This design was run with modified .lib files in place of the original ASAP7 PDK's. Gate delays, capacitances and power were changed (see the excerpt below), so these are not the results of the original ASAP7. The PDK's .lef, .gds and wire RC files are unchanged.

[src/rtl/unified_mem_arbiter.sv]
// unified_mem_arbiter
//   Shares one single-port, fixed-latency memory between the instruction-fetch
//   port (read-only) and the data port (read/write). One transaction is in
//   flight at a time; the data port wins ties unless it has been granted
//   MAX_DATA_STREAK times in a row while fetch was waiting.
//
// Ports
//   clk, reset_n                 clock, async active-low reset
//   if_req/if_addr               fetch request (held until if_ack)
//   if_rdata/if_ack              fetched word, 1-cycle completion pulse
//   dm_req/dm_we/dm_addr/dm_wdata data request (held until dm_ack)
//   dm_rdata/dm_ack              load data, 1-cycle completion pulse
//   mem_en/mem_we/mem_addr/mem_wdata/mem_rdata  memory side
//   if_stall/dm_stall            req & ~ack, to the hazard unit
//   owner                        0=IF, 1=DM for current/last transaction
module unified_mem_arbiter #(
  parameter int MEM_LATENCY     = 2,
  parameter int MAX_DATA_STREAK = 4,
  parameter int ADDR_W          = 32
) (
  input  logic              clk,
  input  logic              reset_n,
  input  logic              if_req,
  input  logic [ADDR_W-1:0] if_addr,
  output logic [31:0]       if_rdata,
  output logic              if_ack,
  input  logic              dm_req,
  input  logic              dm_we,
  input  logic [ADDR_W-1:0] dm_addr,
  input  logic [31:0]       dm_wdata,
  output logic [31:0]       dm_rdata,
  output logic              dm_ack,
  output logic              mem_en,
  output logic              mem_we,
  output logic [ADDR_W-1:0] mem_addr,
  output logic [31:0]       mem_wdata,
  input  logic [31:0]       mem_rdata,
  output logic              if_stall,
  output logic              dm_stall,
  output logic              owner
);

  localparam int CNT_W = $clog2(MEM_LATENCY + 1);
  localparam int STR_W = $clog2(MAX_DATA_STREAK + 1);

  typedef enum logic [1:0] {S_IDLE, S_ISSUE, S_WAIT, S_ACK} state_t;

  state_t             state, state_nxt;
  logic [CNT_W-1:0]   cnt;
  logic [STR_W-1:0]   streak;
  logic               lat_we;
  logic               grant, grant_dm, capture;

  // Byte-offset bits are dropped: accesses are always whole words.
  logic unused_addr_bits;
  assign unused_addr_bits = ^{if_addr[1:0], dm_addr[1:0]};

  // Arbitration only matters in IDLE; DM wins unless fetch has been starved.
  assign grant    = (state == S_IDLE) && (if_req || dm_req);
  assign grant_dm = dm_req && !(if_req && (streak == STR_W'(MAX_DATA_STREAK)));

  always_ff @(posedge clk or negedge reset_n) begin
    if (!reset_n) state <= S_IDLE;
    else          state <= state_nxt;
  end

  always_comb begin
    state_nxt = state;
    case (state)
      S_IDLE:  if (if_req || dm_req) state_nxt = S_ISSUE;
      S_ISSUE: state_nxt = (MEM_LATENCY == 1) ? S_ACK : S_WAIT;
      S_WAIT:  if (cnt == '0) state_nxt = S_ACK;
      S_ACK:   state_nxt = S_IDLE;
      default: state_nxt = S_IDLE;
    endcase
  end

  // Read data is valid in the cycle that hands over to ACK.
  assign capture = (state != S_ACK) && (state_nxt == S_ACK);

  always_ff @(posedge clk or negedge reset_n) begin
    if (!reset_n) begin
      streak    <= '0;
      owner     <= 1'b0;
      lat_we    <= 1'b0;
      cnt       <= '0;
      mem_addr  <= '0;
      mem_wdata <= '0;
      if_rdata  <= '0;
      dm_rdata  <= '0;
    end else begin
      if (grant) begin
        owner     <= grant_dm;
        lat_we    <= grant_dm & dm_we;
        mem_addr  <= grant_dm ? {dm_addr[ADDR_W-1:2], 2'b00} : {if_addr[ADDR_W-1:2], 2'b00};
        mem_wdata <= grant_dm ? dm_wdata : 32'h0;
        // Streak only counts DM wins that actually made fetch wait.
        if (grant_dm && if_req) begin
          if (streak != STR_W'(MAX_DATA_STREAK)) streak <= streak + 1'b1;
        end else begin
          streak <= '0;
        end
      end
      if (state == S_ISSUE)                 cnt <= CNT_W'(MEM_LATENCY - 2);
      else if (state == S_WAIT && cnt != '0) cnt <= cnt - 1'b1;
      if (capture) begin
        if (!owner)       if_rdata <= mem_rdata;
        else if (!lat_we) dm_rdata <= mem_rdata;
      end
    end
  end

  assign mem_en   = (state == S_ISSUE);
  assign mem_we   = mem_en & lat_we;
  assign if_ack   = (state == S_ACK) & ~owner;
  assign dm_ack   = (state == S_ACK) &  owner;
  assign if_stall = if_req & ~if_ack;
  assign dm_stall = dm_req & ~dm_ack;

endmodule

[config.mk]
export PLATFORM = asap7
export DESIGN_NAME = unified_mem_arbiter
export DESIGN_NICKNAME = d
export VERILOG_FILES = /design/src/rtl/unified_mem_arbiter.sv
export SDC_FILE = /design/constraint.sdc
export NUM_CORES = 1
export LEC_CHECK = 0
export ABC_CLOCK_PERIOD_IN_PS = 170
export BC_NLDM_LIB_FILES = /design/modified/asap7sc7p5t_AO_RVT_FF_nldm_211120.lib /design/modified/asap7sc7p5t_INVBUF_RVT_FF_nldm_220122.lib /design/modified/asap7sc7p5t_OA_RVT_FF_nldm_211120.lib /design/modified/asap7sc7p5t_SIMPLE_RVT_FF_nldm_211120.lib /design/modified/asap7sc7p5t_SEQ_RVT_FF_nldm_220123.lib
export BUFFER_PORTS_ARGS = -buffer_cell BUFx2_ASAP7_75t_R
export CORE_MARGIN = 1
export CORE_UTILIZATION = 47
export CORNER = BC
export CTS_BUF_LIST = BUFx4_ASAP7_75t_R BUFx8_ASAP7_75t_R
export CTS_CLUSTER_SIZE = 30
export DETAILED_ROUTE_END_ITERATION = 8
export PLACE_DENSITY_LB_ADDON = 0.25
export SLEW_MARGIN = 15
export SYNTH_ARGS = -nofsm -noshare
export SYNTH_HDL_FRONTEND = slang
export SYNTH_SLANG_ARGS = --single-unit
[constraint.sdc]
# times in ps, capacitances in fF
create_clock -name clk -period 170 [get_ports clk]
set_input_delay 8.5 -clock clk [delete_from_list [all_inputs] [get_ports clk]]
set_output_delay 8.5 -clock clk [all_outputs]
set_load 1 [all_outputs]
[asap7_excerpts/config.mk]
# From asap7/config.mk (excerpt)
# The design's config.mk overrides what is set with ?=.
export DONT_USE_CELLS          = *x1p*_ASAP7* *xp*_ASAP7*
export DONT_USE_CELLS          += SDF* ICG*
export PLACE_DENSITY ?= 0.60
export MIN_ROUTING_LAYER       ?= M2
export MIN_CLK_ROUTING_LAYER   ?= M4
export MAX_ROUTING_LAYER       ?= M7
[asap7_excerpts/tech.lef]
# From asap7/lef/asap7_tech_1x_201209.lef (excerpt)
LAYER M1
  TYPE ROUTING ;
  DIRECTION VERTICAL ;
  PITCH 0.036 ;
  WIDTH 0.018 ;
END M1
LAYER M2
  TYPE ROUTING ;
  DIRECTION HORIZONTAL ;
  WIDTH 0.018 ;
  PITCH 0.045 0.036 ;
END M2
LAYER M3
  TYPE ROUTING ;
  DIRECTION VERTICAL ;
  PITCH 0.036 ;
  WIDTH 0.018 ;
END M3
LAYER M4
  TYPE ROUTING ;
  DIRECTION HORIZONTAL ;
  PITCH 0.048 ;
  WIDTH 0.024 ;
END M4
LAYER M5
  TYPE ROUTING ;
  DIRECTION VERTICAL ;
  PITCH 0.048 ;
  WIDTH 0.024 ;
END M5
LAYER M6
  TYPE ROUTING ;
  DIRECTION HORIZONTAL ;
  PITCH 0.064 ;
  WIDTH 0.032 ;
END M6
LAYER M7
  TYPE ROUTING ;
  DIRECTION VERTICAL ;
  PITCH 0.064 ;
  WIDTH 0.032 ;
  TYPE ROUTING ;
  DIRECTION VERTICAL ;
END M7
# From asap7/lef/asap7sc7p5t_28_R_1x_220121a.lef (excerpt)
SITE asap7sc7p5t
  CLASS CORE ;
  SIZE 0.054 BY 0.270 ;
END asap7sc7p5t
[asap7_excerpts/setRC.tcl]
# From asap7/setRC.tcl (excerpt)
# kohm/um and fF/um, for estimates until the routed wires are extracted.
set_layer_rc -layer M2 -resistance 4.62311E-02 -capacitance 1.84542E-01
set_layer_rc -layer M3 -resistance 3.63251E-02 -capacitance 1.53955E-01
set_layer_rc -layer M4 -resistance 2.03083E-02 -capacitance 1.89434E-01
set_layer_rc -layer M5 -resistance 1.93005E-02 -capacitance 1.71593E-01
set_layer_rc -layer M6 -resistance 1.18619E-02 -capacitance 1.76146E-01
set_layer_rc -layer M7 -resistance 1.25311E-02 -capacitance 1.47030E-01
set_wire_rc -signal -resistance 3.23151E-02 -capacitance 1.73323E-01
set_wire_rc -clock -resistance 5.13971E-02 -capacitance 1.44549E-01
[asap7_excerpts/modified/cells.lib]
/* modified .lib (not the original values) */
/* An excerpt, not the whole library; the values are the modified ones that the flow read. It holds,
   for a selection of cell families, the type with the most instances after synthesis of run 1. It
   also covers part of the worst setup path after layout of run 1. Delay tables are given for some
   arcs of that path, cut to the rows and columns near its slews and loads. The other tables are
   samples, cut to their first index points. All files have the units and conditions of the first.
   Other cells, attributes and tables are omitted. */
/* /design/modified/asap7sc7p5t_AO_RVT_FF_nldm_211120.lib (modified) */
library (asap7sc7p5t_AO_RVT_FF_nldm_211120) {
  delay_model : table_lookup;
  capacitive_load_unit (1,ff);
  leakage_power_unit : "1pW";
  time_unit : "1ps";
  voltage_unit : "1V";
  nom_voltage : 0.77;
  lu_table_template (delay_template_7x7_x1) {
    variable_1 : input_net_transition;
    variable_2 : total_output_net_capacitance;
  }
  cell (AO32x1_ASAP7_75t_R) {
    area : 0.11664;
    leakage_power () {
      value : 75.3758;
    }
    pin (Y) {
      direction : output;
      function : "(A1 * A2 * A3) + (B1 * B2)";
      max_capacitance : 46.08;
      timing () {
        related_pin : "A1";
        timing_sense : positive_unate;
        timing_type : combinational;
        cell_rise (delay_template_7x7_x1) {
          index_1 ("5, 10");
          index_2 ("0.72, 1.44");
          values ( \
            "19.5832, 22.7085", \
            "21.1645, 24.2829" \
          );
        }
      }
    }
    pin (A1) {
      direction : input;
      capacitance : 0.489221;
    }
    pin (A2) {
      direction : input;
      capacitance : 0.413369;
    }
    pin (A3) {
      direction : input;
      capacitance : 0.455354;
    }
    pin (B1) {
      direction : input;
      capacitance : 0.4276;
    }
    pin (B2) {
      direction : input;
      capacitance : 0.389918;
    }
  }
}
/* /design/modified/asap7sc7p5t_INVBUF_RVT_FF_nldm_220122.lib (modified) */
library (asap7sc7p5t_INVBUF_RVT_FF_nldm_211120) {
  lu_table_template (delay_template_7x7_x1) {
    variable_1 : input_net_transition;
    variable_2 : total_output_net_capacitance;
  }
  power_lut_template (power_template_7x7_x1) {
    variable_1 : input_transition_time;
    variable_2 : total_output_net_capacitance;
  }
  cell (BUFx3_ASAP7_75t_R) {
    area : 0.08748;
    leakage_power () {
      value : 204.83;
    }
    pin (Y) {
      direction : output;
      function : "A";
      max_capacitance : 92.16;
      timing () {
        related_pin : "A";
        timing_sense : positive_unate;
        timing_type : combinational;
        cell_fall (delay_template_7x7_x1) {
          index_1 ("5, 10, 20");
          index_2 ("1.44, 2.88, 5.76");
          values ( \
            "15.9496, 18.0593, 21.6178", \
            "18.0639, 20.175, 23.7246", \
            "22.1043, 24.2105, 27.7668" \
          );
        }
      }
    }
    pin (A) {
      direction : input;
      capacitance : 0.54094;
    }
  }
  cell (INVx1_ASAP7_75t_R) {
    area : 0.04374;
    leakage_power () {
      value : 53.8167;
    }
    pin (Y) {
      direction : output;
      function : "!A";
      max_capacitance : 46.08;
      internal_power () {
        related_pin : "A";
        rise_power (power_template_7x7_x1) {
          index_1 ("5, 10, 20");
          index_2 ("0.72, 1.44");
          values ( \
            "0.128013, 0.131842", \
            "0.123255, 0.125559", \
            "0.124917, 0.125818" \
          );
        }
      }
    }
    pin (A) {
      direction : input;
      capacitance : 0.60167;
    }
  }
  cell (INVx5_ASAP7_75t_R) {
    area : 0.10206;
    pin (Y) {
      direction : output;
      function : "!A";
      max_capacitance : 184.32;
      timing () {
        related_pin : "A";
        timing_sense : negative_unate;
        timing_type : combinational;
        cell_rise (delay_template_7x7_x1) {
          index_1 ("5, 10, 20");
          index_2 ("2.88, 5.76");
          values ( \
            "5.64273, 7.56386", \
            "7.19969, 9.57492", \
            "9.39377, 12.5544" \
          );
        }
      }
    }
    pin (A) {
      direction : input;
      capacitance : 2.84101;
    }
  }
}
/* /design/modified/asap7sc7p5t_OA_RVT_FF_nldm_211120.lib (modified) */
library (asap7sc7p5t_OA_RVT_FF_nldm_211120) {
  lu_table_template (delay_template_7x7_x1) {
    variable_1 : input_net_transition;
    variable_2 : total_output_net_capacitance;
  }
  power_lut_template (power_template_7x7_x1) {
    variable_1 : input_transition_time;
    variable_2 : total_output_net_capacitance;
  }
  cell (OA21x2_ASAP7_75t_R) {
    area : 0.10206;
    leakage_power () {
      value : 124.313;
    }
    pin (Y) {
      direction : output;
      function : "(A1 * B) + (A2 * B)";
      max_capacitance : 92.16;
      timing () {
        related_pin : "A1";
        timing_sense : positive_unate;
        timing_type : combinational;
        cell_rise (delay_template_7x7_x1) {
          index_1 ("5, 10, 20");
          index_2 ("1.44, 2.88");
          values ( \
            "12.9397, 15.0333", \
            "14.1488, 16.2429", \
            "16.4669, 18.5395" \
          );
        }
      }
      internal_power () {
        related_pin : "B";
        when : "(!A1 * A2)";
        rise_power (power_template_7x7_x1) {
          index_1 ("5, 10");
          index_2 ("1.44, 2.88, 5.76");
          values ( \
            "0.183513, 0.192006, 0.201469", \
            "0.178526, 0.186455, 0.196422" \
          );
        }
      }
    }
    pin (A1) {
      direction : input;
      capacitance : 0.51942;
    }
    pin (A2) {
      direction : input;
      capacitance : 0.544732;
    }
    pin (B) {
      direction : input;
      capacitance : 0.53451;
    }
  }
}
/* /design/modified/asap7sc7p5t_SIMPLE_RVT_FF_nldm_211120.lib (modified) */
library (asap7sc7p5t_SIMPLE_RVT_FF_nldm_250407) {
  lu_table_template (delay_template_7x7) {
    variable_1 : input_net_transition;
    variable_2 : total_output_net_capacitance;
  }
  cell (AND2x2_ASAP7_75t_R) {
    area : 0.08748;
    cell_leakage_power : 109.667;
    leakage_power () {
      value : 109.667;
    }
    pin (Y) {
      direction : output;
      function : "(A * B)";
      max_capacitance : 92.16;
    }
    pin (A) {
      direction : input;
      capacitance : 0.582493;
    }
    pin (B) {
      direction : input;
      capacitance : 0.594321;
    }
  }
  cell (AND3x4_ASAP7_75t_R) {
    area : 0.20412;
    pin (Y) {
      direction : output;
      function : "(A * B * C)";
      max_capacitance : 184.32;
      timing () {
        related_pin : "C";
        timing_sense : positive_unate;
        timing_type : combinational;
        cell_rise (delay_template_7x7) {
          index_1 ("5, 10, 20");
          index_2 ("2.88, 5.76");
          values ( \
            "28.0716, 32.0585", \
            "29.2382, 33.2258", \
            "31.1515, 35.1348" \
          );
        }
      }
    }
    pin (A) {
      direction : input;
      capacitance : 1.11782;
    }
    pin (B) {
      direction : input;
      capacitance : 1.07193;
    }
    pin (C) {
      direction : input;
      capacitance : 1.10848;
    }
  }
  cell (NAND2x1_ASAP7_75t_R) {
    area : 0.08748;
    cell_leakage_power : 116.836;
    leakage_power () {
      value : 116.836;
    }
    pin (Y) {
      direction : output;
      function : "(!A) + (!B)";
      max_capacitance : 46.08;
      timing () {
        related_pin : "A";
        timing_sense : negative_unate;
        timing_type : combinational;
        cell_rise (delay_template_7x7) {
          index_1 ("5, 10, 20");
          index_2 ("0.72, 1.44, 2.88");
          values ( \
            "10.5467, 13.2698, 18.563", \
            "12.7758, 15.5152, 20.8444", \
            "16.7202, 19.9796, 25.519" \
          );
        }
      }
    }
    pin (A) {
      direction : input;
      capacitance : 0.830815;
    }
    pin (B) {
      direction : input;
      capacitance : 0.832023;
    }
  }
  cell (NOR2x1_ASAP7_75t_R) {
    area : 0.08748;
    cell_leakage_power : 63.7633;
    leakage_power () {
      value : 63.7633;
    }
    pin (Y) {
      direction : output;
      function : "(!A * !B)";
      max_capacitance : 46.08;
      timing () {
        related_pin : "B";
        timing_sense : negative_unate;
        timing_type : combinational;
        cell_fall (delay_template_7x7) {
          index_1 ("5, 10, 20");
          index_2 ("0.72, 1.44, 2.88");
          values ( \
            "4.95755, 6.52566, 9.51246", \
            "6.10062, 7.8022, 10.8181", \
            "7.57685, 9.82679, 13.4249" \
          );
        }
      }
    }
    pin (A) {
      direction : input;
      capacitance : 0.980496;
    }
    pin (B) {
      direction : input;
      capacitance : 0.993771;
    }
  }
  cell (OR3x1_ASAP7_75t_R) {
    area : 0.08748;
    cell_leakage_power : 115.763;
    leakage_power () {
      value : 115.763;
    }
    pin (Y) {
      direction : output;
      function : "(A) + (B) + (C)";
      max_capacitance : 46.08;
      timing () {
        related_pin : "A";
        timing_sense : positive_unate;
        timing_type : combinational;
        cell_rise (delay_template_7x7) {
          index_1 ("5, 10, 20");
          index_2 ("0.72, 1.44, 2.88");
          values ( \
            "7.589, 9.17024, 12.134", \
            "8.65807, 10.2413, 13.2108", \
            "10.1183, 11.7244, 14.7345" \
          );
        }
      }
    }
    pin (A) {
      direction : input;
      capacitance : 0.575252;
    }
    pin (B) {
      direction : input;
      capacitance : 0.539605;
    }
    pin (C) {
      direction : input;
      capacitance : 0.568716;
    }
  }
  cell (TIEHIx1_ASAP7_75t_R) {
    area : 0.04374;
    cell_leakage_power : 0.743768;
    leakage_power () {
      value : 0.743768;
    }
    pin (H) {
      direction : output;
      function : "1";
    }
  }
  cell (XOR2x2_ASAP7_75t_R) {
    area : 0.16038;
    cell_leakage_power : 162.452;
    leakage_power () {
      value : 162.452;
    }
    pin (Y) {
      direction : output;
      function : "(A * !B) + (!A * B)";
      max_capacitance : 92.16;
      timing () {
        related_pin : "A";
        timing_sense : non_unate;
        timing_type : combinational;
        cell_rise (delay_template_7x7) {
          index_1 ("5, 10");
          index_2 ("1.44, 2.88, 5.76");
          values ( \
            "18.3073, 20.3562, 23.8441", \
            "19.4702, 21.5224, 25.0095" \
          );
        }
      }
    }
    pin (A) {
      direction : input;
      capacitance : 0.806619;
    }
    pin (B) {
      direction : input;
      capacitance : 0.876209;
    }
  }
}
/* /design/modified/asap7sc7p5t_SEQ_RVT_FF_nldm_220123.lib (modified) */
library (asap7sc7p5t_SEQ_RVT_FF_nldm_220123) {
  lu_table_template (delay_template_7x7) {
    variable_1 : input_net_transition;
    variable_2 : total_output_net_capacitance;
  }
  power_lut_template (passive_power_template_7x1) {
    variable_1 : input_transition_time;
  }
  cell (DFFASRHQNx1_ASAP7_75t_R) {
    area : 0.37908;
    leakage_power () {
      value : 320.327;
    }
    pin (QN) {
      direction : output;
      function : "IQN";
      max_capacitance : 46.08;
      timing () {
        related_pin : "CLK";
        timing_sense : non_unate;
        timing_type : rising_edge;
        cell_fall (delay_template_7x7) {
          index_1 ("5, 10, 20");
          index_2 ("1.44, 2.88");
          values ( \
            "44.4848, 51.4323", \
            "46.1757, 53.124", \
            "49.2513, 56.209" \
          );
        }
      }
    }
    pin (CLK) {
      direction : input;
      capacitance : 0.503152;
      internal_power () {
        when : "(!D * !RESETN * !SETN * !QN)";
        rise_power (passive_power_template_7x1) {
          index_1 ("5, 10, 20");
          values ( \
            "0.19401, 0.191203, 0.188484" \
          );
        }
      }
    }
    pin (D) {
      direction : input;
      capacitance : 0.623429;
    }
    pin (RESETN) {
      direction : input;
      capacitance : 0.802909;
    }
    pin (SETN) {
      direction : input;
      capacitance : 1.16446;
    }
    ff (IQN,IQNN) {
      clear : "!SETN";
      clocked_on : "CLK";
      next_state : "!D";
      preset : "!RESETN";
    }
  }
}
# results with the modified .lib
# Word level (Yosys, flattened, before mapping)

Index checks and enable logic that the tools add are counted.

Add/subtract/negate cells: 2
Equal/unequal tests: 8
Mux-type cells: 9
Bitwise logic cells: 10
Reduce and logical (&&, ||, !) cells: 15

Operator list:

| cell                                             | number |
|---|---|
| 2-to-1 mux 32 bit                                | 2 |
| 2-to-1 mux 2 bit                                 | 4 |
| case mux 2 bit (4 select lines)                  | 1 |
| AND 1 bit                                        | 6 |
| == test 2 bit, second input constant             | 3 |
| logical AND 1 bit                                | 6 |
| 2-to-1 mux 3 bit                                 | 2 |
| zero test 2 bit                                  | 2 |
| NOT 1 bit                                        | 4 |
| AND reduction 2 bit                              | 2 |
| nonzero test 2 bit                               | 2 |
| adder 3 x 1 -> 3 bit, second input constant      | 1 |
| == test 3 bit, second input constant             | 1 |
| != test 3 bit, second input constant             | 1 |
| AND reduction 3 bit                              | 1 |
| == test 2 x 1 -> 1 bit, second input constant    | 1 |
| != test 2 x 1 -> 1 bit, second input constant    | 1 |
| != test 2 bit, second input constant             | 1 |
| subtractor 2 x 1 -> 2 bit, second input constant | 1 |
| zero test 1 bit                                  | 1 |
| logical OR 1 bit                                 | 1 |

Bits in registers: 137
Bits of input ports: 133
Word-level logic and storage cells: 53

# Depth between registers and ports, before layout

Gate-level depths: netlist of run 1.

Depth in word-level cells: 7
Gate-level depth with buffers: 8
Gate-level depth less buffers: 4

# Least setup slack after synthesis of run 1

Ideal clock, no wire load.

Path type: reg-to-reg
Start point: register state[0]
End point: register dm_rdata[10]
Arrival: 181.3 ps
Data required time: 154.0 ps
Setup slack: -27.3 ps
Cell stages (with the launch flop): 8
Path buffers: 3
Clock period less this slack: 197.3 ps
Path through: DFFASRHQNx1 -> BUFx6f -> NAND2x1 -> OR5x1 -> BUFx3 -> BUFx3 -> NAND2x1 -> OA21x2

Cells in the longest elaborated chain, start to end: 5

RTL lines:

| element                                     | RTL line | RTL |
|---|---|---|
| start, declared                             | 48       | `state_t state, state_nxt;` |
| start signal, assigned                      | 64       | `else state <= state_nxt;` |
| == test 2 bit, or another cell as far along | 69       | `case (state)` |
| case mux 2 bit (4 select lines)             | 69       |  |
| == test 2 bit                               | 79       | `assign capture = (state != S_ACK) && (state_nxt == S_ACK);` |
| logical AND 1 bit (*)                       | 79       |  |
| AND reduction 3 bit (no source line) (*)    | n/a      |  |
| end signal, assigned                        | 108      | `else if (!lat_we) dm_rdata <= mem_rdata;` |
| end, declared                               | 31       | `output logic [31:0] dm_rdata,` |

Mark *: on every way between the ends. The rest lies on a longest branch, timed or not.
A chain may end at the register's enable or synchronous reset.

# Final worst setup path of run 1

Start point: register state[0]
End point: output if_stall

Cells in the longest elaborated chain, start to end: 4

RTL lines:

| element       | RTL line | RTL |
|---|---|---|
| == test 2 bit | 115      | `assign if_ack = (state == S_ACK) & ~owner;` |
| AND 1 bit     | 115      |  |
| NOT 1 bit     | 117      | `assign if_stall = if_req & ~if_ack;` |
| AND 1 bit     | 117      |  |
| end, declared | 38       | `output logic if_stall,` |

No other way between the ends.

# The excerpt's cells in the synthesized netlist of run 1

Instances and area:

| cell                          | number | total area (um^2) |
|---|---|---|
| INVx1                         | 138    | 6.036 |
| DFFASRHQNx1                   | 135    | 51.176 |
| NAND2x1                       | 68     | 5.949 |
| OA21x2                        | 66     | 6.736 |
| OR3x1                         | 62     | 5.424 |
| BUFx3                         | 42     | 3.674 |
| AO32x1                        | 38     | 4.432 |
| AND2x2                        | 3      | 0.262 |
| XOR2x2                        | 2      | 0.321 |
| NOR2x1                        | 2      | 0.175 |
| TIEHIx1                       | 1      | 0.044 |
| types not in the excerpt (14) | 78     | 8.588 |
| total                         | 635    | 92.816 |

# Cell delays on the worst setup path of the routed design of run 1

Loads are pin plus wire capacitance. Wire resistance can move a delay away from a plain table lookup.

Path type: reg-to-output
Launch clock arrival: 72.6 ps

Arc by arc:

| cell        | arc     | edges      | input wire delay (ps) | input transition (ps) | load (fF) | cell delay (ps) | output arrival (ps) |
|---|---|---|---|---|---|---|---|
| DFFASRHQNx1 | CLK->QN | rise->fall | 0.0                   | 16.8                  | 1.71      | 49.5            | 122.1 |
| BUFx6f      | A->Y    | fall->fall | 0.1                   | 22.9                  | 5.41      | 23.7            | 146.0 |
| INVx5       | A->Y    | fall->rise | 1.5                   | 12.6                  | 3.80      | 8.5             | 155.9 |
| AND3x4      | C->Y    | rise->rise | 0.2                   | 10.2                  | 2.58      | 28.8            | 184.9 |
| NOR2x1      | B->Y    | rise->fall | 0.4                   | 13.3                  | 0.81      | 6.8             | 192.1 |
| BUFx3       | A->Y    | fall->fall | 0.1                   | 8.8                   | 1.28      | 17.3            | 209.5 |

Arrival: 209.6 ps
Data required time: 161.5 ps
Setup slack: -48.1 ps

# results with the modified .lib
==> flow_metrics.env, run 1 <==
export IMPL_status="finished with violations"
export IMPL_violations="setup timing"
export IMPL_cts_clk_slew_worst_paths_ps=17
export IMPL_pin_count=268
export IMPL_yosys_register_bits=135
export IMPL_netlist_area_um2=92.82
export IMPL_path_class="flip-flop to output pin"
export IMPL_cts_sinks=135
export IMPL_grt_use_m2=0.2879
export IMPL_seq_area_um2=51.18
export IMPL_drt_wirelength_per_cell_um=2.311
export IMPL_postSynthAreaPerCell_um2=0.1462
export IMPL_hold_violations=0
export IMPL_pre_cts_ws_ps=-17.21
export IMPL_post_route_util=0.9011
export IMPL_cp_start_kind="flip-flop"
export IMPL_stdcell_area_um2=173.5
export IMPL_chipWidth_um=16.05
export IMPL_grt_ovfl_total=0
export IMPL_multiInputGateArea_um2=32.46
export IMPL_p_leak_nw=155.3
export IMPL_critPathMaxFanout=4
export IMPL_dpl_hpwl_um=1615
export IMPL_port_buffers=261
export IMPL_drtIter0Drc=191
export IMPL_clockBufferDepth=2
export IMPL_rows=51
export IMPL_cts_root_buf="BUFx4"
export IMPL_coreArea_um2=192.6
export IMPL_grtUsagem4=0.05020
export IMPL_period_share=1.283
export IMPL_ys_types=25
export IMPL_synth_cells=635
export IMPL_finalMaxSlewViolations=0
export IMPL_drc=0
export IMPL_fill_cells=529
export IMPL_grt_pass1_wl_um=4447
export IMPL_setup_ws_ps=-48.09
export IMPL_gp_congestion=0.5575
export IMPL_tns_ps=-3955
export IMPL_syn2layout_area_growth_pct=86.98
export IMPL_grt_usage=0.1343
export IMPL_hold_path_class="input pin to flip-flop"
export IMPL_cts_inserted_buffers=17
export IMPL_fin_skew_ps=4.831
export IMPL_initial_utilization=0.4819
export IMPL_yosysTopAreaCell="DFFASRHQNx1"
export IMPL_grtUsagem3=0.2692
export IMPL_cts_tree="done"
export IMPL_place_area_um2=118.4
export IMPL_cap_viol_max_count=0
export IMPL_drt_vias_per_instance=6.507
export IMPL_relSlewSlack=0.6552
export IMPL_synth_most_common_cell="INVx1"
export IMPL_min_period_ps=218.1
export IMPL_min_path_cells=5
export IMPL_vias=10910
export IMPL_fp_dieArea_um2=257.7
export IMPL_cp_arrival_ps=210
export IMPL_htreeDepth=4
export IMPL_die_h_um=16.05
export IMPL_ys_seq_area_frac=0.5514
export IMPL_drive_gt1_frac=0.6728
export IMPL_setup_viol=140
export IMPL_yosysWarnings=1
export IMPL_ys_top_cells_by_count="INVx1, DFFASRHQNx1, NAND2x1"
export IMPL_synth_flop_cell="DFFASRHQNx1"
export IMPL_rsz0062_at_grt="true"
export IMPL_ant_nets=0
export IMPL_reg2reg_setup_slack_ps=-37
export IMPL_worstPathRequired_ps=162
export IMPL_clock_latency_ps=73
export IMPL_routed_wl_um=3873
export IMPL_grt_pass1_vias=8594
export IMPL_reg2reg_depth=7
export IMPL_insertedDiodeCount=0
export IMPL_vdd_drop_max_mv=10.57
export IMPL_endpoint_kind="output pin"
export IMPL_synthTopCellsByArea="DFFASRHQNx1, OA21x2, INVx1"
export IMPL_cellPowerDensity_nw_per_um2=34800
export IMPL_synth_top_area_share=0.5514
export IMPL_gr_max_usage_layer="M2"
export IMPL_dr_pass1_iters=4
export IMPL_fmax_ghz=4.585
export IMPL_async_flop_share=1.000
export IMPL_layout_nets=1694
export IMPL_grt_max_degree=46
export IMPL_worst_pin_slew_ps=110.3
[logic make-up after synthesis]
logic type / synth area share
XOR/XNOR: 0.003456
AO/OA/AOI/OAI: 0.1676
flip-flops: 0.5514
other: 0.0009425
AND/OR/NAND/NOR: 0.1349
buffers and inverters: 0.1417
[worst paths after layout]
| check | from | to |
|---|---|---|
| worst max-delay path | state[0] | if_stall |
| worst min-delay path | dm_wdata[5] | mem_wdata[5] |
| worst max register to register | state[0] | if_rdata[3] |
| worst min register to register | dm_rdata[27] | dm_rdata[27] |
| max in group asynchronous | reset_n | mem_wdata[10] |
| min in group asynchronous | reset_n | dm_rdata[28] |
[sequential cells by signal (all words and copies together) (netlist names)]
signal,cells
state,2
streak,3
mem_addr,30
cnt,2
mem_wdata,32
dm_rdata,32
lat_we,1
owner,1
if_rdata,32
[timing repair]
| action | in CTS | in global routing |
|---|---|---|
| endpoints found under the setup margin | 109 | 202 |
| setup buffers | 20 | 57 |
| hold buffers | 236 | 208 |
| endpoints found under the hold margin | 265 | 67 |
| pin swaps | 9 | 67 |
| cloned | 22 | 4 |
| gates resized for setup | 150 | 55 |
[metal layers]
layer / vias to the layer above / wire length (um)
M3: 1317 / 2047
M6: 0 / 0
M1: 3739 / -
M5: 0 / 237
M2: 5617 / 1019
M4: 233 / 568
M7: - / 0
[final cells by class]
class                      count  area share
inverter                     138     0.03545
tap                          102     0.01714
clock buffer                  17     0.01672
timing repair buffer         847      0.4039
multi-input combinational    285      0.1870
sequential                   135      0.2949
tie                          137     0.03453
clock inverter                15     0.01033
[report_power, final]
part | leakage [nW] | switching, mW | internal (mW)
registers | 27.0 | 0.307 | 1.19
logic | 123 | 1.86 | 1.86
clock network | 5.66 | 0.529 | 0.295
[cells in the final DEF, fill, tap and decap left out, types with 16 or more instances in the layout]
master	instances
AO32x1	38
BUFx12f	20
BUFx2	680
BUFx3	104
BUFx6f	41
BUFx8	16
DFFASRHQNx1	135
INVx1	133
NAND2x2	65
OA211x2	32
OA21x2	66
OR3x1	62
TIEHIx1	135
[worst max-delay path, cell delays in order, from the launching register on]
cell and delay (ps):
DFFASRHQNx1 50, BUFx6f 24, INVx5 8, AND3x4 29, NOR2x1 7, BUFx3 17
[per-stage QoR]
stage | hold WS, ps | total power [mW] | cells
after floorplan | -10.09 | 3.412 | 770
after global placement | 14.60 | 3.890 | 1100
after detailed placement | 14.74 | 3.919 | 1100
after CTS | -35.91 | 5.384 | 1410
after global routing | -0.5434 | 6.205 | 1676
final | 4.454 | 6.039 | 1676
No activity file was read; power rests on OpenSTA's default activity.
==> inputs of run 2 (changes only) <==
Settings changed: CELL_PAD_IN_SITES_DETAIL_PLACEMENT set to 0, CELL_PAD_IN_SITES_GLOBAL_PLACEMENT set to 2, CORE_UTILIZATION 47 to 30.
# results with the modified .lib
==> run 2 against run 1 <==
- the flow still finishes with violations (setup timing)
- critical path depth is the same
- critical path type unchanged
- core utilization is 33 points lower
- highest routed layer unchanged
- maximum frequency increased by 0.60%
- worst setup slack gained 1.3 ps
- routed wire length down 20%
- hold slack got worse by 0.61 ps
- count of clock-buffer cells in the layout did not move
- sequential share of layout area increased by 0.19 points
- flip-flop and latch count did not move
- clock skew is 0.13 ps lower
==> flow_metrics.env, run 2 (synthesis results as in run 1) <==
export IMPL_dr_pass1_iters=4
export IMPL_grt_pass1_vias=8201
export IMPL_period_share=1.275
export IMPL_vdd_drop_max_mv=8.728
export IMPL_p_leak_nw=149.6
export IMPL_violations="setup timing"
export IMPL_cts_sinks=135
export IMPL_drt_vias_per_instance=5.781
export IMPL_power_total_mw=5.700
export IMPL_worstPathRequired_ps=162
export IMPL_syn2layout_area_growth_pct=85.78
export IMPL_fin_cells=1707
export IMPL_drtIter0Drc=115
export IMPL_cts_clk_slew_worst_paths_ps=17
export IMPL_m4_length_um=314
export IMPL_cts_inserted_buffers=17
export IMPL_fin_skew_ps=4.703
export IMPL_grt_usage=0.08798
export IMPL_cp_arrival_ps=208
export IMPL_coreArea_um2=303.3
export IMPL_critPathMaxFanout=4
export IMPL_hold_path_class="input pin to flip-flop"
export IMPL_worst_pin_slew_ps=73.77
export IMPL_initial_utilization=0.3061
export IMPL_finalMaxSlewViolations=0
export IMPL_grt_max_degree=25
export IMPL_clockBufferDepth=2
export IMPL_layout_nets=1700
export IMPL_ant_nets=0
export IMPL_path_class="flip-flop to output pin"
export IMPL_dpl_hpwl_um=1823
export IMPL_routed_wl_um=3109
export IMPL_wl_m3_um=1508
export IMPL_clock_latency_ps=73
export IMPL_grt_pass1_wl_um=4278
export IMPL_hold_violations=0
export IMPL_htreeDepth=4
export IMPL_fmax_ghz=4.613
export IMPL_fp_dieArea_um2=383.7
export IMPL_pin_count=268
export IMPL_status="finished with violations"
export IMPL_cts_root_buf="BUFx4"
export IMPL_vias=9868
export IMPL_drc=0
export IMPL_cp_start_kind="flip-flop"
export IMPL_cap_viol_max_count=0
export IMPL_drive_gt1_frac=0.6751
export IMPL_cts_tree="done"
export IMPL_relSlewSlack=0.7695
export IMPL_min_period_ps=216.8
export IMPL_worstPathCellList="BUFx3 -> INVx3 -> AND3x4 -> NOR2x1 -> BUFx3"
export IMPL_crit_path_frequent_cell="BUFx3"
export IMPL_wl_m2_um=1126
export IMPL_setup_viol=139
export IMPL_dp_cells=1128
export IMPL_chipWidth_um=19.59
export IMPL_reg_largest_list="dm_rdata (32), if_rdata (32), mem_wdata (32)"
export IMPL_pre_cts_ws_ps=-18.54
export IMPL_cpMaxStageDelayCell="DFFASRHQNx1"
export IMPL_insertedDiodeCount=0
export IMPL_port_buffers=261
export IMPL_layout_commonest_cell="BUFx2"
export IMPL_die_h_um=19.59
export IMPL_endpoint_kind="output pin"
export IMPL_rows=64
export IMPL_rsz0062_at_grt="true"
export IMPL_grt_ovfl_total=0
export IMPL_drt_wirelength_per_cell_um=1.821
export IMPL_tns_ps=-4479
export IMPL_cellPowerDensity_nw_per_um2=33060
export IMPL_cpPeakStageDelay_ps=48
export IMPL_dr_max_layer_used="M5"
export IMPL_gp_congestion=0.5507
export IMPL_setup_ws_ps=-46.78
export IMPL_final_cell_mix="BUFx2, DFFASRHQNx1, TIEHIx1, INVx1, BUFx3"
run 2: cell types whose count changed in the layout (fill, tap and decap cells not counted), moves of 2 or more:
cell,previous run,this run
BUFx4f,0,2
INVx5,5,2
BUFx12f,20,9
INVx4,5,9
BUFx2,680,675
BUFx3,104,124
run 2: layout make-up:
cell class | instances | area (um^2)
clock inverter | 14 | 1.152
multi-input combinational | 286 | 32.64
tap | 128 | 3.732
timing repair buffer | 852 | 68.69
inverter | 138 | 6.153
tie | 137 | 5.992
clock buffer | 17 | 2.901
fill | 1578 | 130.8
sequential | 135 | 51.18
run 2: power by group:
group	total, mW	leakage, nW	internal [mW]	switching, mW
registers	1.44	27.0	1.19	0.251
clock network	0.775	5.32	0.284	0.491
logic	3.48	117	1.79	1.69
run 2: critical path: cells and delay by family, from the launching register on:
| family | cells | cell delay, ps |
|---|---|---|
| DFF | 1 | 48 |
| buffers and inverters | 3 | 52 |
| and+or+nand+nor | 2 | 34 |
run 2: path summary, 6_finish.rpt:
path	from	endpoint	slack (ps)	depth (start not counted)
setup / recovery	state[0]	if_stall	-47	5
hold / removal	dm_we	lat_we	4	5
setup reg to reg	state[1]	mem_wdata[3]	-42	6
hold reg to reg	dm_rdata[25]	dm_rdata[25]	52	2
max in group asynchronous	reset_n	mem_addr[10]	79	6
min in group asynchronous	reset_n	mem_addr[24]	14	5
run 2: what timing repair did:
item / CTS / global route
setup buffers: 18 / 59
resized for setup: 157 / 15
setup endpoints to repair: 138 / 204
pin swaps: 5 / 4
hold buffers: 240 / 209
endpoints found under the hold margin: 265 / 66
cloned: 20 / 2
run 2: through the flow:
stage | area (um^2) | hold slack (ps) | util
CTS | 151.6 | -36.95 | 0.4998
global route | 172.4 | 0.7154 | 0.5686
global placement | 119.7 | 21.10 | 0.3949
floorplan | 100.5 | -10.09 | -
detailed placement | 119.7 | 21.20 | 0.3949
finish | 172.4 | 3.847 | 0.5686
run 2: metal layers:
metal / vias up / global-route usage
M2: 5312 / 0.1907
M5: 0 / 0.03262
M7: - / 0
M4: 165 / 0.04311
M6: 0 / 0
M3: 638 / 0.1675
M1: 3753 / -
==> inputs of run 3 (changes only) <==
Settings changed: ABC_CLOCK_PERIOD_IN_PS 170 to 250, CORE_UTILIZATION 30 to 35.
Clock period 170 ps to 250 ps, I/O delays scaled along.
# results with the modified .lib
==> run 3 against run 2 <==
- the flow now finishes without violations
- first-iteration DRC count fell by 7.0%
- core utilization rose by 1.7 points
- critical path depth increased by 2
- cell count down 7.8%
- largest cell class unchanged
- combinational power fell by 46%
- worst setup slack gained 56 ps
- via count decreased by 9.0%
- non-clock buffer count down 123
- hold slack worse by 0.20 ps
- global-route usage is 0.071 points lower
==> flow_metrics.env, run 3 (synthesis results as in run 1) <==
export IMPL_drtIter0Drc=107
export IMPL_drt_vias_per_instance=5.702
export IMPL_chipWidth_um=18.28
export IMPL_cts_clk_slew_worst_paths_ps=16
export IMPL_post_cts_resized=0
export IMPL_relSlewSlack=0.4847
export IMPL_syn2layout_area_growth_pct=66.21
export IMPL_worst_pin_slew_ps=164.9
export IMPL_cts_sinks=135
export IMPL_vdd_drop_max_mv=7.563
export IMPL_pwr_share_clk=0.161
export IMPL_setup_viol=0
export IMPL_path_class="flip-flop to flip-flop"
export IMPL_reg_largest_list="dm_rdata (32), if_rdata (32), mem_wdata (32)"
export IMPL_cts_tree="done"
export IMPL_drive_gt1_frac=0.5963
export IMPL_drt_wirelength_per_cell_um=1.668
export IMPL_layout_nets=1575
export IMPL_grt_pass1_vias=7591
export IMPL_switchingPower_mw=1.454
export IMPL_pre_cts_ws_ps=38.68
export IMPL_grt_pass1_wl_um=3796
export IMPL_min_from="mem_rdata[6]"
export IMPL_pin_count=268
export IMPL_fin_skew_ps=4.426
export IMPL_grt_ovfl_total=0
export IMPL_htreeDepth=4
export IMPL_drc=0
export IMPL_clockBufferDepth=2
export IMPL_port_buffers=261
export IMPL_final_cell_mix="BUFx2, INVx1, DFFASRHQNx1, TIEHIx1, NAND2x1"
export IMPL_cap_viol_max_count=0
export IMPL_tns_ps=0
export IMPL_dpl_hpwl_um=1651
export IMPL_layout_commonest_cell="BUFx2"
export IMPL_post_route_util=0.5859
export IMPL_period_share=0.9650
export IMPL_setup_ws_ps=8.754
export IMPL_vias=8975
export IMPL_cts_root_buf="BUFx4"
export IMPL_grt_max_degree=49
export IMPL_dr_pass1_iters=4
export IMPL_hold_path_class="input pin to flip-flop"
export IMPL_p_int_mw=1.971
export IMPL_ant_nets=0
export IMPL_grt_usage=0.08726
export IMPL_fp_dieArea_um2=334.3
export IMPL_endpoint_kind="flip-flop"
export IMPL_die_h_um=18.28
export IMPL_cts_inserted_buffers=17
export IMPL_crit_start="state[0]"
export IMPL_rr_startpoint="state[0]"
export IMPL_cp_start_kind="flip-flop"
export IMPL_insertedDiodeCount=0
export IMPL_initial_utilization=0.3525
export IMPL_finalMaxSlewViolations=0
export IMPL_coreArea_um2=263.3
export IMPL_swShare=0.4245
export IMPL_hold_violations=0
export IMPL_rows=60
export IMPL_status="complete, no violations"
export IMPL_p_comb_frac=0.548
export IMPL_gp_congestion=0.5265
export IMPL_fmax_ghz=4.145
export IMPL_critPathMaxFanout=19
export IMPL_routed_wl_um=2626
export IMPL_min_period_ps=241.2
export IMPL_whs_ps=3.649
export IMPL_p_leak_nw=120.2
export IMPL_worstPathRequired_ps=307
export IMPL_seqPwrFrac=0.291
export IMPL_clock_latency_ps=72
export IMPL_cellPowerDensity_nw_per_um2=22210
export IMPL_power_total_mw=3.426
export IMPL_cp_arrival_ps=298
run 3: changes by cell type in the layout (fill, tap and decap cells not counted), moves of 5 or more:
| cell | before | now |
|---|---|---|
| BUFx3 | 124 | 12 |
| NAND2x1 | 2 | 68 |
| NAND2x2 | 66 | 0 |
| BUFx2 | 675 | 704 |
| BUFx6f | 40 | 12 |
| BUFx12f | 9 | 0 |
| INVx2 | 6 | 0 |
| INVx1 | 133 | 138 |
run 3: per-stage QoR:
stage	cells	area, um^2
2_1_floorplan	770	98.72
3_3_place_gp	1095	116.6
3_5_place_dp	1095	116.6
4_1_cts	1353	138.1
5_1_grt	1574	154.3
6_report	1574	154.3
run 3: critical path, cell delays in order (launching register included):
cell         delay (ps)
DFFASRHQNx1          54
BUFx3                22
NAND2x1              15
OR4x1                45
BUFx6f               37
NAND2x1              15
OA21x2               14
BUFx2                15
run 3: final cells by class:
cell class,count,area [um^2]
Sequential cell,135,51.18
Tie cell,137,5.992
Tap cell,120,3.499
Fill cell,1494,109.0
Clock buffer,18,3.003
Timing Repair Buffer,729,54.22
Multi-Input combinational cell,284,28.40
Clock inverter,13,1.939
Inverter,138,6.036
run 3: per-layer routing:
layer | routed length [um] | share of wire | track usage | vias up
M1 | - | - | - | 3496
M2 | 960 | 0.37 | 0.1847 | 4791
M3 | 1287 | 0.49 | 0.1669 | 526
M4 | 246 | 0.094 | 0.04392 | 162
M5 | 131 | 0.050 | 0.03704 | 0
M6 | 0 | 0 | 0 | 0
M7 | 0 | 0 | 0 | -
run 3: worst paths after layout:
| path | to | slack (ps) | cells past startpoint |
|---|---|---|---|
| worst max-delay path | if_rdata[28] | 9 | 7 |
| worst min-delay path | dm_rdata[6] | 4 | 5 |
| worst max register to register | if_rdata[28] | 9 | 7 |
| worst min register to register | if_rdata[10] | 51 | 2 |
| max in group asynchronous | if_rdata[8] | 158 | 5 |
| min in group asynchronous | mem_addr[30] | 18 | 5 |
run 3: power by group through the flow:
stage / clock network (mW) / registers [mW] / logic [mW]
2_1_floorplan: 0 / 0.981 / 1.30
3_3_place_gp: 0 / 1.01 / 1.61
3_5_place_dp: 0 / 1.01 / 1.61
4_1_cts: 0.565 / 0.997 / 1.79
5_1_grt: 0.588 / 1.02 / 1.99
6_report: 0.553 / 0.996 / 1.88
run 3: timing repair:
| item | 4_1_cts | 5_1_grt |
|---|---|---|
| hold buffers | 227 | 217 |
| hold endpoints to repair | 167 | 90 |
| setup buffers | 0 | 4 |
| endpoints found under the setup margin | 0 | 2 |
